## src/rtl/game_status_tx.sv

```systemverilog
`default_nettype none
// ============================================================================
// Module   : game_status_tx
// Purpose  : Formats game start/score/over events as ASCII lines and drives
//            the byte-level transmit handshake of the shared UART.
// Options  : GAME_STATUS_TX_HEARTBEAT_EN adds a periodic "." heartbeat byte.
// Revision : 1.0 - initial release
// ============================================================================
module game_status_tx #(
    parameter int HB_TICK = 50_000_000
) (
    input  logic        clk,
    input  logic        rst,
    input  logic        start,
    input  logic        over,
    input  logic [15:0] score,
    input  logic        is_transmitting,
    output logic        transmit,
    output logic [7:0]  tx_byte,
    output logic        busy
);

    typedef enum logic [1:0] {
        S_IDLE    = 2'd0,
        S_LOAD    = 2'd1,
        S_WAIT_HI = 2'd2,
        S_WAIT_LO = 2'd3
    } state_t;

    typedef enum logic [1:0] {
        M_GO = 2'd0,
        M_SC = 2'd1,
        M_OV = 2'd2,
        M_HB = 2'd3
    } msg_t;

    state_t      r_state, w_state_nxt;
    msg_t        r_msg, w_msg_nxt;
    logic [3:0]  r_idx, w_idx_nxt;
    logic [15:0] r_snap;
    logic        r_prev_start, r_prev_over;
    logic [15:0] r_prev_score;
    logic        r_pend_go, r_pend_sc, r_pend_ov;
    logic        r_transmit;
    logic [7:0]  r_tx_byte;

    logic        w_ev_go, w_ev_sc, w_ev_ov;
    logic        w_any_pend;
    logic        w_sel, w_fire;
    logic        w_clr_go, w_clr_sc, w_clr_ov;
    logic        w_hb_due;
    logic [7:0]  w_byte;
    logic [3:0]  w_last_idx;

    function automatic logic [7:0] digit_ascii(input logic [3:0] d);
        return (d <= 4'd9) ? (8'h30 + {4'h0, d}) : 8'h3F;
    endfunction

    assign w_ev_go    = start & ~r_prev_start;
    assign w_ev_ov    = over & ~r_prev_over;
    assign w_ev_sc    = start & (score != r_prev_score);
    assign w_any_pend = r_pend_go | r_pend_sc | r_pend_ov;

`ifdef GAME_STATUS_TX_HEARTBEAT_EN
    logic [31:0] r_hb_cnt;

    assign w_hb_due = (r_hb_cnt == 32'(HB_TICK - 1));

    // Counts only idle time with nothing queued; any selection restarts it.
    always_ff @(posedge clk) begin
        if (rst) begin
            r_hb_cnt <= 32'd0;
        end else if (w_sel) begin
            r_hb_cnt <= 32'd0;
        end else if ((r_state == S_IDLE) && !w_any_pend) begin
            r_hb_cnt <= r_hb_cnt + 32'd1;
        end
    end
`else
    logic w_unused_hb;

    assign w_hb_due    = 1'b0;
    assign w_unused_hb = (HB_TICK != 0);
`endif

    // Byte table: digits come from the snapshot taken at selection.
    always_comb begin
        w_byte     = 8'h00;
        w_last_idx = 4'd8;
        case (r_msg)
            M_GO: begin
                w_last_idx = 4'd3;
                case (r_idx)
                    4'd0:    w_byte = 8'h47;
                    4'd1:    w_byte = 8'h4F;
                    4'd2:    w_byte = 8'h0D;
                    default: w_byte = 8'h0A;
                endcase
            end
            M_HB: begin
                w_last_idx = 4'd0;
                w_byte     = 8'h2E;
            end
            default: begin
                case (r_idx)
                    4'd0:    w_byte = (r_msg == M_SC) ? 8'h53 : 8'h4F;
                    4'd1:    w_byte = (r_msg == M_SC) ? 8'h43 : 8'h56;
                    4'd2:    w_byte = 8'h20;
                    4'd3:    w_byte = digit_ascii(r_snap[15:12]);
                    4'd4:    w_byte = digit_ascii(r_snap[11:8]);
                    4'd5:    w_byte = digit_ascii(r_snap[7:4]);
                    4'd6:    w_byte = digit_ascii(r_snap[3:0]);
                    4'd7:    w_byte = 8'h0D;
                    default: w_byte = 8'h0A;
                endcase
            end
        endcase
    end

    always_comb begin
        w_state_nxt = r_state;
        w_msg_nxt   = r_msg;
        w_idx_nxt   = r_idx;
        w_sel       = 1'b0;
        w_fire      = 1'b0;
        w_clr_go    = 1'b0;
        w_clr_sc    = 1'b0;
        w_clr_ov    = 1'b0;
        case (r_state)
            S_IDLE: begin
                if (r_pend_go) begin
                    w_sel     = 1'b1;
                    w_msg_nxt = M_GO;
                    w_clr_go  = 1'b1;
                end else if (r_pend_sc) begin
                    w_sel     = 1'b1;
                    w_msg_nxt = M_SC;
                    w_clr_sc  = 1'b1;
                end else if (r_pend_ov) begin
                    w_sel     = 1'b1;
                    w_msg_nxt = M_OV;
                    w_clr_ov  = 1'b1;
                end else if (w_hb_due) begin
                    w_sel     = 1'b1;
                    w_msg_nxt = M_HB;
                end
                if (w_sel) begin
                    w_idx_nxt   = 4'd0;
                    w_state_nxt = S_LOAD;
                end
            end
            S_LOAD: begin
                if (!is_transmitting) begin
                    w_fire      = 1'b1;
                    w_state_nxt = S_WAIT_HI;
                end
            end
            S_WAIT_HI: begin
                if (is_transmitting) begin
                    w_state_nxt = S_WAIT_LO;
                end
            end
            default: begin
                if (!is_transmitting) begin
                    if (r_idx == w_last_idx) begin
                        w_state_nxt = S_IDLE;
                    end else begin
                        w_idx_nxt   = r_idx + 4'd1;
                        w_state_nxt = S_LOAD;
                    end
                end
            end
        endcase
    end

    // A new event in the selection cycle re-arms its flag rather than being lost.
    always_ff @(posedge clk) begin
        if (rst) begin
            r_state      <= S_IDLE;
            r_msg        <= M_GO;
            r_idx        <= 4'd0;
            r_snap       <= 16'h0000;
            r_prev_start <= 1'b0;
            r_prev_over  <= 1'b0;
            r_prev_score <= 16'h0000;
            r_pend_go    <= 1'b0;
            r_pend_sc    <= 1'b0;
            r_pend_ov    <= 1'b0;
            r_transmit   <= 1'b0;
            r_tx_byte    <= 8'h00;
        end else begin
            r_state      <= w_state_nxt;
            r_msg        <= w_msg_nxt;
            r_idx        <= w_idx_nxt;
            r_prev_start <= start;
            r_prev_over  <= over;
            r_prev_score <= score;
            r_pend_go    <= (r_pend_go & ~w_clr_go) | w_ev_go;
            r_pend_sc    <= (r_pend_sc & ~w_clr_sc) | w_ev_sc;
            r_pend_ov    <= (r_pend_ov & ~w_clr_ov) | w_ev_ov;
            if (w_sel) begin
                r_snap <= score;
            end
            r_transmit <= w_fire;
            if (w_fire) begin
                r_tx_byte <= w_byte;
            end
        end
    end

    assign transmit = r_transmit;
    assign tx_byte  = r_tx_byte;
    assign busy     = (r_state != S_IDLE);

endmodule
`default_nettype wire

```

## config.mk

```make
export PLATFORM = asap7
export DESIGN_NAME = game_status_tx
export DESIGN_NICKNAME = d
export VERILOG_FILES = /design/src/rtl/game_status_tx.sv
export SDC_FILE = /design/constraint.sdc
export NUM_CORES = 1
export LEC_CHECK = 0
export ABC_AREA = 0
export ABC_CLOCK_PERIOD_IN_PS = 170
export BUFFER_PORTS_ARGS = -buffer_cell BUFx2_ASAP7_75t_R
export CORE_MARGIN = 1
export CORE_UTILIZATION = 35
export CORNER = BC
export DETAILED_ROUTE_END_ITERATION = 10
export GPL_TIMING_DRIVEN = 0
export HOLD_SLACK_MARGIN = 15.0
export PLACE_DENSITY = 0.67
export SLEW_MARGIN = 30
export SYNTH_ARGS = -nofsm -noshare
export SYNTH_HDL_FRONTEND = slang
export SYNTH_SLANG_ARGS = --single-unit
```

## constraint.sdc

```tcl
# times in ps, capacitances in fF
create_clock -name clk -period 170 [get_ports clk]
set_input_delay 0 -clock clk [delete_from_list [all_inputs] [get_ports clk]]
set_output_delay 0 -clock clk [all_outputs]
set_load 5 [all_outputs]
```

### Word-level counts from Yosys, hierarchy flattened

Index checks and enable logic that the tools add are counted.

| storage, ports and cells | value |
|---|---|
| flip-flop bits (word level) | 54 |
| output and inout bits | 10 |

| operators by class | value |
|---|---|
| magnitude comparators | 4 |
| multiplexer cells | 38 |
| bitwise gates (word level) | 15 |
| equal/unequal tests | 19 |
| reductions and logical operators | 9 |
| add/sub/neg operators | 5 |

Operators with widths:

| kind | count |
|---|---|
| $pmux W7 S8 | 1 |
| $add A6 B4 Y7 const A | 4 |
| $mux W7 | 4 |
| $pmux W7 S3 | 1 |
| $eq A4 B3 Y1 const B | 4 |
| $le A4 B4 Y1 const B | 4 |
| $mux W1 | 16 |
| $ne A16 B16 Y1 | 1 |
| $pmux W4 S2 | 2 |
| $pmux W8 S2 | 1 |
| $mux W2 | 7 |
| $mux W4 | 3 |
| $mux W5 | 2 |
| $eq A4 B2 Y1 const B | 2 |
| $reduce_and A4 Y1 | 2 |
| $and A1 B1 Y1 | 6 |
| $ne A2 B1 Y1 const B | 3 |
| $not A1 Y1 | 6 |
| $pmux W2 S3 | 1 |
| $add A4 B1 Y4 const B | 1 |
| $eq A2 B1 Y1 const B | 2 |
| $eq A2 B2 Y1 const B | 2 |
| $eq A4 B1 Y1 const B | 1 |
| $eq A4 B4 Y1 | 1 |
| other kinds (9) | 13 |

### Depth between registers and ports, before layout

Gate-level depths: netlist of run 1.

| depth | value |
|---|---|
| depth in word-level cells | 7 |
| mapped depth | 7 |
| mapped depth without buffers | 5 |

### Least setup slack after synthesis of run 1

Ideal clock, no wire load.

| path | value |
|---|---|
| path type | reg-to-reg |
| start point | register r_state[0] |
| end point | register r_msg[0] |
| arrival | 164.7 ps |
| buffers on the path | 3 |
| period minus slack after synthesis | 179.7 ps |
| path slack | -9.7 ps |
| cell stages (with the launch flop) | 8 |
| cell sequence | DFFHQNx1 > BUFx2 > NAND2x2 > AO21x1 > BUFx6f > BUFx4f > AO32x1 > AND2x2 |

| between the ends | value |
|---|---|
| word-level cells in the longest chain between the ends | 2 |

RTL lines:

| what | line | text |
|---|---|---|
| start, declared | 37 | `state_t r_state, w_state_nxt;` |
| start signal, assigned | 192 | `r_state <= w_state_nxt;` |
| $logic_not A2 Y1 | 129 | `case (r_state)` |
| $reduce_and A2 Y1 (no source line) | n/a |  |
| end signal, assigned | 193 | `r_msg <= w_msg_nxt;` |
| end, declared | 38 | `msg_t r_msg, w_msg_nxt;` |

Every way passes these cells.
A chain may end at the register's enable or synchronous reset.

### Final worst setup path of run 1

| path | value |
|---|---|
| start point | register r_msg[1] |
| end point | register r_idx[3] |

| between the ends | value |
|---|---|
| word-level cells in the longest chain between the ends | 5 |

RTL lines:

| what | line | text |
|---|---|---|
| $eq A2 B2 Y1 / $logic_not A2 Y1 (equally long branches) | 90 | `case (r_msg)` |
| $pmux W4 S2 (*) | 90 |  |
| $eq A4 B4 Y1 (*) | 165 | `if (r_idx == w_last_idx) begin` |
| $ne A2 B1 Y1 (no source line) (*) | n/a |  |
| $reduce_and A4 Y1 (no source line) (*) | n/a |  |
| end signal, assigned | 194 | `r_idx <= w_idx_nxt;` |
| end, declared | 39 | `logic [3:0] r_idx, w_idx_nxt;` |

Every way passes the cells marked *; elsewhere a longest branch is shown, timed or not.

==> out/results.ini, run 1 <==
[status]
run_status=finished, violations left
failed_checks=negative setup slack

[logic_synthesis]
mappedNetlistNets=322
ys.flop_type=DFFHQNx1
yosys_warnings=1
synth_area_um2=39.8
synth_cell_types=38
synth_area_per_cell_um2=0.132
yosys.area.top_type=DFFHQNx1
ys_seq_area_share_pct=38.8
synth_top_cell_area_share_pct=38.8
synth.top_cells.by_area=DFFHQNx1, OA211x2, NAND2x1
ys_ff_latch=53
synthCells=301
synthArstFlopShare_pct=0

[floorplan]
die-area_um2=160
die_w_um=12.7
initial_core_util_pct=35.7
ioPinCount=31
core-area_um2=111
row_count=39
dieHeight_um=12.7

[sta]
finalHoldViolCount=0
fin_ws_ps=-12.8
post-route-period-util_pct=108
fmax_mhz=5470
rsz0062_at_grt=yes
tns_ps=-61.1
drv_slew=0
period_needed_ps=183
slew_headroom_pct=87.4
setup_violations=10
fin_worst_skew_ps=5.38
tightest_slew_ps=40.3

[worst_hold_path]
worst_hold_path_type=primary input to flip-flop

[clock_network]
cts_tree=done
cts_inserted_buffers=5
clk_pin_slew_worst_paths_ps=40
clock_latency_ps=45
cts_sinks=53
cts_htree_levels=2
cts-root-buf=BUFx2
clk_path_buf_depth=2

[layout]
nets=471
syn_to_final_growth_pct=36.5
fillCellCount=568
layout.area.seq_um2=15.5
multi_input_area_um2=21.4
instances_no_fill=529
diodes=0
layout-drive-gt1-share_pct=59.0

[setup_path]
cp-end-kind=flip-flop
crit_required_ps=204
crit_path_top_delay_cell=DFFHQNx1
start_kind=flip-flop
path_cells=BUFx6f > XOR2x1 > OR2x2 > OA211x2 > NOR3x1 > AO32x1
path_class=flip-flop to flip-flop
r2r_setup_slack_ps=-13
max_stage_delay_ps=44
crit_fanout=6
critical_path_arrival_ps=217

[place]
placed_cells=407
globalplace.congestion=0.552
portBuffers=28
hpwlAfterDp_um=584

[global_routing]
use_m3_pct=14.8
grt_pass1_vias=3188
grt_pass1_wl_um=1460
grt_util_m4_pct=1.74
grt.overflow.total=0
use_m2_pct=15.5
grt_start_max_net_pins=19
grtUsageTotal_pct=6.87
grt.busiest_layer=M2

[flow_run]
drv_cap=0

[detailed_routing]
viasPerCell=6.23
drt_iter0_drc=120
ant_nets=0
wirelength_um=894
drt_first_pass_iters=4
drcViolationCount=0
vias=3296
post_drt_wl_per_cell_um=1.69

[power]
leakagePower_nw=36.9
vdd_drop_max_uv=6430
power_density_nw_per_um2=23000
power_mw=1.25

==> path summary, 6_finish.rpt <==
check | startpoint | end | cells after the start
setup / recovery | r_msg[1]$_SDFFE_PP0P_ | r_idx[3]$_SDFFE_PP0P_ | 6
hold / removal | is_transmitting | r_state[0]$_SDFFE_PP0P_ | 7
setup reg to reg | r_msg[1]$_SDFFE_PP0P_ | r_idx[3]$_SDFFE_PP0P_ | 6
hold reg to reg | r_prev_start$_SDFF_PP0_ | r_pend_go$_SDFF_PP0_ | 1
==> cells by family (layout without fill, tap and decap cells) <==
group	Yosys count	count (layout)	share of synthesized area, %
AO/OA/AOI/OAI	81	81	23.7
XOR/XNOR	11	11	4.47
buffers and inverters	45	195	7.70
flip-flops	53	53	38.8
other	1	1	0.110
AND/OR/NAND/NOR	110	110	25.2
==> cells in the final DEF, fill, tap and decap left out, types with 3 or more instances in the layout <==
cell type    n
NOR2x1       9
OR3x1        3
DFFHQNx1    51
AND2x2      26
INVx1       22
XNOR2x2     10
NAND2x1     28
BUFx3       16
OA211x2     24
AND3x1      15
OR2x2       10
OA21x2      11
BUFx2      138
BUFx6f      10
OR4x1        7
AO32x1      10
AO221x1      6
AO21x1      15
OAI21x1      4
==> per-layer routing <==
layer,vias up,wire length (um)
M4,16,71
M7,-,0
M6,0,0
M2,1756,351
M3,178,460
M1,1346,-
M5,0,12
==> sequential cells by signal, indices dropped and copies added, names as in the netlist <==
name	count
tx_byte	7
r_pend_ov	1
r_msg	2
r_prev_over	1
transmit	1
r_pend_go	1
r_state	2
r_snap	16
r_idx	4
r_prev_score	16
r_pend_sc	1
r_prev_start	1
==> synthesized netlist by cell type (2+ instances only) <==
library cell  instances
DFFHQNx1             53
NAND2x1              29
AND2x2               27
INVx1                24
OA211x2              24
AND3x1               15
AO21x1               15
BUFx2                11
OA21x2               11
OR2x2                11
AO32x1               10
XNOR2x2              10
NOR2x1                9
OR4x1                 7
AO221x1               6
BUFx6f                5
OAI21x1               4
OR3x1                 3
AND5x1                2
AO22x1                2
AOI21x1               2
BUFx3                 2
BUFx4f                2
OAI22x1               2
OR3x2                 2
==> what timing repair did <==
item | CTS | global route
endpoints found under the setup margin | 27 | 30
setup buffers | 13 | 4
endpoints found under the hold margin | 48 | 0
gates resized for setup | 8 | 8
hold buffers | 97 | 0
pin swaps | 16 | 3
==> per-stage QoR <==
step / hold WS, ps / setup WS, ps / instance area [um^2] / util, %
after global placement: 16.4 / -13.4 / 44.1 / 39.6
after floorplan: 2.95 / -5.83 / 39.8 / -
final: 16.2 / -12.8 / 54.3 / 48.7
after detailed placement: 16.3 / -13.6 / 44.1 / 39.6
after global routing: 16.5 / -16.8 / 54.3 / 48.7
after CTS: 15.9 / -9.10 / 53.6 / 48.1
==> report_power, final <==
part           total (mW)  internal, mW  switching (mW)
registers           0.585         0.539          0.0461
clock network       0.231        0.0575           0.173
logic               0.434         0.243           0.191
==> critical path, delay by kind of cell, from the launching register on <==
kind / cells / cell delay [ps]
AOI/OAI and AO/OA: 2 / 52
and+or+nand+nor: 2 / 35
buffers and inverters: 1 / 17
DFF: 1 / 44
xor gates and xnor gates: 1 / 21
==> area by class of cell <==
cell class | count | area share, %
Timing Repair Buffer | 142 | 19.7
Multi-Input combinational cell | 202 | 39.5
Sequential cell | 53 | 28.5
Clock inverter | 3 | 0.939
Inverter | 25 | 2.12
Buffer | 20 | 4.29
Tap cell | 78 | 4.19
Tie cell | 1 | 0.0805
Clock buffer | 5 | 0.671
No activity file was read; power rests on OpenSTA's default activity.
==> inputs of run 2 (changes only) <==
==> constraint.sdc (replaced) <==
# times in ps, capacitances in fF
create_clock -name clk -period 170 [get_ports clk]
set_input_delay 34 -clock clk [delete_from_list [all_inputs] [get_ports clk]]
set_output_delay 34 -clock clk [all_outputs]
set_load 5 [all_outputs]
==> run 2 against run 1 <==
Net effect: the flow still finishes with violations (negative setup slack); maximum frequency is 0.63% higher; count of clock-buffer cells in the layout unchanged; sequential cell count stayed put; first-iteration DRC count shrank 51%; register-to-register slack about the same; hold slack got worse by 0.48 ps; sequential share of layout area increased by 1.9 points; cell count shrank 9.8%; core utilization fell by 3.0 points; wire length fell by 6.2%; design area shrank 6.1%; critical path type unchanged; highest routed layer unchanged.
==> out/results.ini, run 2 (synthesis results as in run 1) <==
[clock_network]
cts-root-buf=BUFx2  ; unchanged
clock_latency_ps=46  ; was 45 ps
cts_tree=done  ; unchanged
clk_pin_slew_worst_paths_ps=39  ; was 40 ps
clk_path_buf_depth=2  ; unchanged
cts_htree_levels=2  ; unchanged
cts_inserted_buffers=5  ; unchanged
cts_sinks=53  ; unchanged

[layout]
final_common_cell=BUFx2  ; unchanged
layout.area.seq_um2=15.5  ; unchanged
layout-drive-gt1-share_pct=54.1  ; was 59.0%
fillCellCount=547  ; was 568
finish.utilization_pct=45.8  ; was 48.7%
diodes=0  ; unchanged
instances_no_fill=477  ; was 529
syn_to_final_growth_pct=28.2  ; was 36.5%
nets=419  ; was 471
final_cell_mix=BUFx2, DFFHQNx1, NAND2x1, AND2x2, OA211x2  ; unchanged
multi_input_area_um2=21.5  ; was 21.4 um^2

[flow_run]
drv_cap=0  ; unchanged

[setup_path]
crit_required_ps=205  ; was 204 ps
crit_fanout=6  ; unchanged
critical_path_arrival_ps=216  ; was 217 ps
r2r_start=r_msg[1]$_SDFFE_PP0P_  ; unchanged
path_class=flip-flop to flip-flop  ; unchanged
cp-end-kind=flip-flop  ; unchanged
start_kind=flip-flop  ; unchanged
startpoint=r_msg[1]$_SDFFE_PP0P_  ; unchanged

[sta]
tightest_slew_ps=41.0  ; was 40.3 ps
tns_ps=-60.0  ; was -61.1 ps
post-route-period-util_pct=107  ; was 108%
fin_worst_skew_ps=5.83  ; was 5.38 ps
rsz0062_at_grt=yes  ; unchanged
fmax_mhz=5510  ; was 5470 MHz
setup_violations=11  ; was 10
period_needed_ps=182  ; was 183 ps
finalHoldViolCount=0  ; unchanged
fin_ws_ps=-11.6  ; was -12.8 ps
slew_headroom_pct=87.2  ; was 87.4%
drv_slew=0  ; unchanged

[global_routing]
grt_util_m4_pct=1.69  ; was 1.74%
use_m2_pct=14.8  ; was 15.5%
grtUsageTotal_pct=6.27  ; was 6.87%
grt_start_max_net_pins=19  ; unchanged
grt.busiest_layer=M2  ; unchanged
grt_pass1_vias=2836  ; was 3188
use_m3_pct=12.9  ; was 14.8%
grt_pass1_wl_um=1330  ; was 1460 um
grt.overflow.total=0  ; unchanged

[place]
placed_cells=407  ; unchanged
hpwlAfterDp_um=584  ; unchanged
portBuffers=28  ; unchanged
globalplace.congestion=0.552  ; unchanged

[power]
vdd_drop_max_uv=7140  ; was 6430 uV
power_density_nw_per_um2=24600  ; was 23000 nW/um^2
leakagePower_nw=35.3  ; was 36.9 nW

[floorplan]
die_w_um=12.7  ; unchanged
initial_core_util_pct=35.7  ; unchanged
ioPinCount=31  ; unchanged
dieHeight_um=12.7  ; unchanged
core-area_um2=111  ; unchanged
die-area_um2=160  ; unchanged
row_count=39  ; unchanged

[detailed_routing]
wirelength_um=839  ; was 894 um
vias=3065  ; was 3296
post_drt_wl_per_cell_um=1.76  ; was 1.69 um
drcViolationCount=0  ; unchanged
drt_iter0_drc=59  ; was 120
ant_nets=0  ; unchanged
viasPerCell=6.43  ; was 6.23
drt_first_pass_iters=3  ; was 4

[worst_hold_path]
worst_hold_path_type=primary input to flip-flop  ; unchanged
min_from=score[14]  ; was is_transmitting

[status]
run_status=finished, violations left  ; unchanged
failed_checks=negative setup slack  ; unchanged

[run 2: cell types whose count changed in the layout (fill, tap and decap cells not counted), sizes merged]
| cell | previous run | this run |
|---|---|---|
| BUF | 167 | 115 |
[run 2: metrics by stage]
stage | power, mW | setup slack (ps) | hold WS (ps) | cell area (um^2)
after detailed placement | 0.953 | -22.2 | 35.9 | 44.1
after CTS | 1.21 | -9.10 | 15.1 | 49.2
after global placement | 0.950 | -21.1 | 35.1 | 44.1
final | 1.25 | -11.6 | 15.7 | 51.0
after global routing | 1.29 | -16.7 | 15.3 | 51.0
after floorplan | 0.896 | -5.83 | 34.9 | 39.8
[run 2: cell type report]
class / instances / area share [%]
well taps: 78 / 4.46
tie cells: 1 / 0.0858
flip-flops and latches: 53 / 30.4
repair buffers: 90 / 14.1
clock inverters: 3 / 1.00
plain buffers: 20 / 4.83
multi-input cells: 202 / 42.2
clock buffers: 5 / 0.715
inverters: 25 / 2.29
[run 2: power by group]
group          switching (mW)  internal, mW
Combinational           0.192         0.247
Clock                   0.173        0.0575
Sequential             0.0462         0.539
[run 2: critical path: stages, from the launching register on]
cell	delay (ps)
DFFHQNx1	43
BUFx6f	17
XOR2x1	21
OR2x2	19
OA211x2	33
NOR3x1	16
AO32x1	20
[run 2: final timing paths]
check                                end  slack, ps  cells past startpoint
max                r_idx[3]$_SDFFE_PP0P_        -12                      6
min          r_prev_score[14]$_SDFF_PP0_         16                      3
max reg2reg        r_idx[3]$_SDFFE_PP0P_        -12                      6
min reg2reg         r_pend_go$_SDFF_PP0_         38                      1
[run 2: metal layers]
layer | vias up | wire [um] | part of all wire [%]
M1 | 1242 | - | -
M7 | - | 0 | 0
M4 | 18 | 62 | 7.4
M3 | 148 | 425 | 51
M5 | 0 | 11 | 1.3
M2 | 1657 | 340 | 41
M6 | 0 | 0 | 0
[run 2: what timing repair did]
action	in CTS	in global routing
pin swaps	16	6
hold buffers	35	4
gates cloned	0	3
hold endpoints to repair	39	4
setup endpoints to repair	28	31
setup buffers	13	7
gates resized for setup	12	15
==> inputs of run 3 (changes only) <==
ABC_CLOCK_PERIOD_IN_PS = 210   (was 170)
PLACE_DENSITY = 0.65   (was 0.67)
clock period = 210 ps   (was 170 ps; I/O delays follow)
==> run 3 against run 2 <==
Net effect: the run now ends clean; design area shrank 9.1%; power is 24% lower; count of clock-buffer cells in the layout stayed put; clock skew fell by 0.35 ps; via count down 6.6%; sequential share of layout area increased by 3.0 points; wire length shrank 7.2%; critical path type is now flip-flop to output port; critical endpoint is now busy; largest power group unchanged; highest routed layer unchanged.
==> out/results.ini, run 3 (synthesis results as in run 1) <==
[layout]
syn_to_final_growth_pct=16.5  ; was 28.2%
fillCellCount=554  ; was 547
diodes=0  ; unchanged
final_common_cell=BUFx2  ; unchanged
nets=376  ; was 419
layout-drive-gt1-share_pct=46.3  ; was 54.1%
final_cell_mix=BUFx2, DFFHQNx1, NAND2x1, AND2x2  ; was BUFx2, DFFHQNx1, NAND2x1, AND2x2, OA211x2

[clock_network]
cts_htree_levels=2  ; unchanged
cts_inserted_buffers=5  ; unchanged
cts_tree=done  ; unchanged
clock_latency_ps=46  ; about the same
cts-root-buf=BUFx2  ; unchanged
clk_pin_slew_worst_paths_ps=40  ; was 39 ps
clk_path_buf_depth=2  ; unchanged
cts_sinks=53  ; unchanged
cts_setup_buffers=0  ; was 13
holdBufCountCts=19  ; was 35
cts_resized=0  ; was 12

[place]
hpwlAfterDp_um=585  ; was 584 um
portBuffers=28  ; unchanged
globalplace.congestion=0.571  ; was 0.552
post-place-ws_ps=11.1  ; was -22.2 ps

[detailed_routing]
ant_nets=0  ; unchanged
drt_first_pass_iters=4  ; was 3
drt_iter0_drc=80  ; was 59
drcViolationCount=0  ; unchanged
wirelength_um=779  ; was 839 um
post_drt_wl_per_cell_um=1.79  ; was 1.76 um
vias=2862  ; was 3065
viasPerCell=6.59  ; was 6.43

[worst_hold_path]
min_from=over  ; was score[14]
worst_hold_path_type=primary input to flip-flop  ; unchanged
hold_path_depth=3  ; unchanged
min_to=r_prev_over$_SDFF_PP0_  ; was r_prev_score[14]$_SDFF_PP0_

[floorplan]
die_w_um=12.7  ; unchanged
ioPinCount=31  ; unchanged
row_count=39  ; unchanged
dieHeight_um=12.7  ; unchanged
die-area_um2=160  ; unchanged
core-area_um2=111  ; unchanged
initial_core_util_pct=35.7  ; unchanged

[sta]
finalHoldViolCount=0  ; unchanged
fin_worst_skew_ps=5.48  ; was 5.83 ps
post-route-period-util_pct=94.1
tns_ps=0  ; was -60.0 ps
tightest_slew_ps=43.1  ; was 41.0 ps
slew_headroom_pct=86.5  ; was 87.2%
period_needed_ps=198
fmax_mhz=5060
fin_ws_ps=12.4  ; was -11.6 ps
rsz0062_at_grt=no  ; was yes
holdWs_ps=18.0  ; was 15.7 ps
drv_slew=0  ; unchanged
setup_violations=0  ; was 11

[setup_path]
cp-end-kind=output port  ; was flip-flop
path_class=flip-flop to output port  ; was flip-flop to flip-flop
start_kind=flip-flop  ; unchanged
timing.rr.end=tx_byte[0]$_SDFFE_PP0P_  ; was r_idx[3]$_SDFFE_PP0P_
r2r_cells=5  ; was 6
r2r_setup_slack_ps=22  ; was -12 ps
crit_required_ps=168  ; was 205 ps
crit_fanout=10  ; was 6
critical_path_arrival_ps=156  ; was 216 ps
r2r_start=r_idx[1]$_SDFFE_PP0P_  ; was r_msg[1]$_SDFFE_PP0P_

[global_routing]
grt_start_max_net_pins=19  ; unchanged
grt_pass1_wl_um=1270  ; was 1330 um
grtUsageTotal_pct=6.00  ; was 6.27%
grt_pass1_vias=2666  ; was 2836
grt.overflow.total=0  ; unchanged

[status]
run_status=finished, final reports clean  ; was finished, violations left

[power]
power_density_nw_per_um2=20500  ; was 24600 nW/um^2
vdd_drop_max_uv=5360  ; was 7140 uV
power_uw=952  ; was 1.25 mW
leakagePower_nw=29.6  ; was 35.3 nW

[flow_run]
drv_cap=0  ; unchanged

## run 3: cell types whose count changed in the layout (fill, tap and decap cells not counted), sizes merged
| cell | previous run | this run |
|---|---|---|
| BUF | 115 | 72 |
## run 3: cell type report
class | count | area (um^2) | share of cell area, %
Clock inverter | 3 | 0.510 | 1.10
Buffer | 20 | 1.94 | 4.18
Multi-Input combinational cell | 202 | 21.2 | 45.8
Timing Repair Buffer | 47 | 3.43 | 7.39
Inverter | 25 | 1.12 | 2.42
Clock buffer | 5 | 0.365 | 0.786
Sequential cell | 53 | 15.5 | 33.3
Tie cell | 1 | 0.0437 | 0.0943
Tap cell | 78 | 2.27 | 4.91
## run 3: metrics by stage
stage / instances / cell area, um^2 / utilization (%)
5_1_grt: 434 / 46.4 / 41.6
3_3_place_gp: 407 / 44.1 / 39.6
3_5_place_dp: 407 / 44.1 / 39.6
4_1_cts: 434 / 46.4 / 41.6
6_report: 434 / 46.4 / 41.6
2_1_floorplan: 301 / 39.8 / -
## run 3: worst max path at each step
stage                                  from                     to  slack [ps]  cells past startpoint
floorplan           r_state[0]$_SDFFE_PP0P_  r_msg[0]$_SDFFE_PP0P_          30                      7
global placement                  score[15]   r_pend_sc$_SDFF_PP0_          11                      6
detailed placement                score[12]   r_pend_sc$_SDFF_PP0_          11                      6
CTS                 r_state[0]$_SDFFE_PP0P_                   busy          12                      3
global route        r_state[0]$_SDFFE_PP0P_                   busy           5                      3
finish              r_state[0]$_SDFFE_PP0P_                   busy          12                      3
## run 3: per-layer routing
layer | up-vias | wire, um | track usage (%)
M1 | 1156 | - | -
M2 | 1523 | 319 | 14.2
M3 | 161 | 382 | 12.3
M4 | 22 | 63 | 1.60
M5 | 0 | 12 | 1.09
M6 | 0 | 0 | 0
M7 | - | 0 | 0
## run 3: critical path, cell delays in order, from the launching register on
cell,delay (ps)
DFFHQNx1,40
BUFx2,23
NAND2x2,22
BUFx2,24
## run 3: power breakdown
| part | switching (mW) | internal (mW) |
|---|---|---|
| logic | 0.138 | 0.151 |
| registers | 0.0374 | 0.437 |
| clock network | 0.142 | 0.0466 |
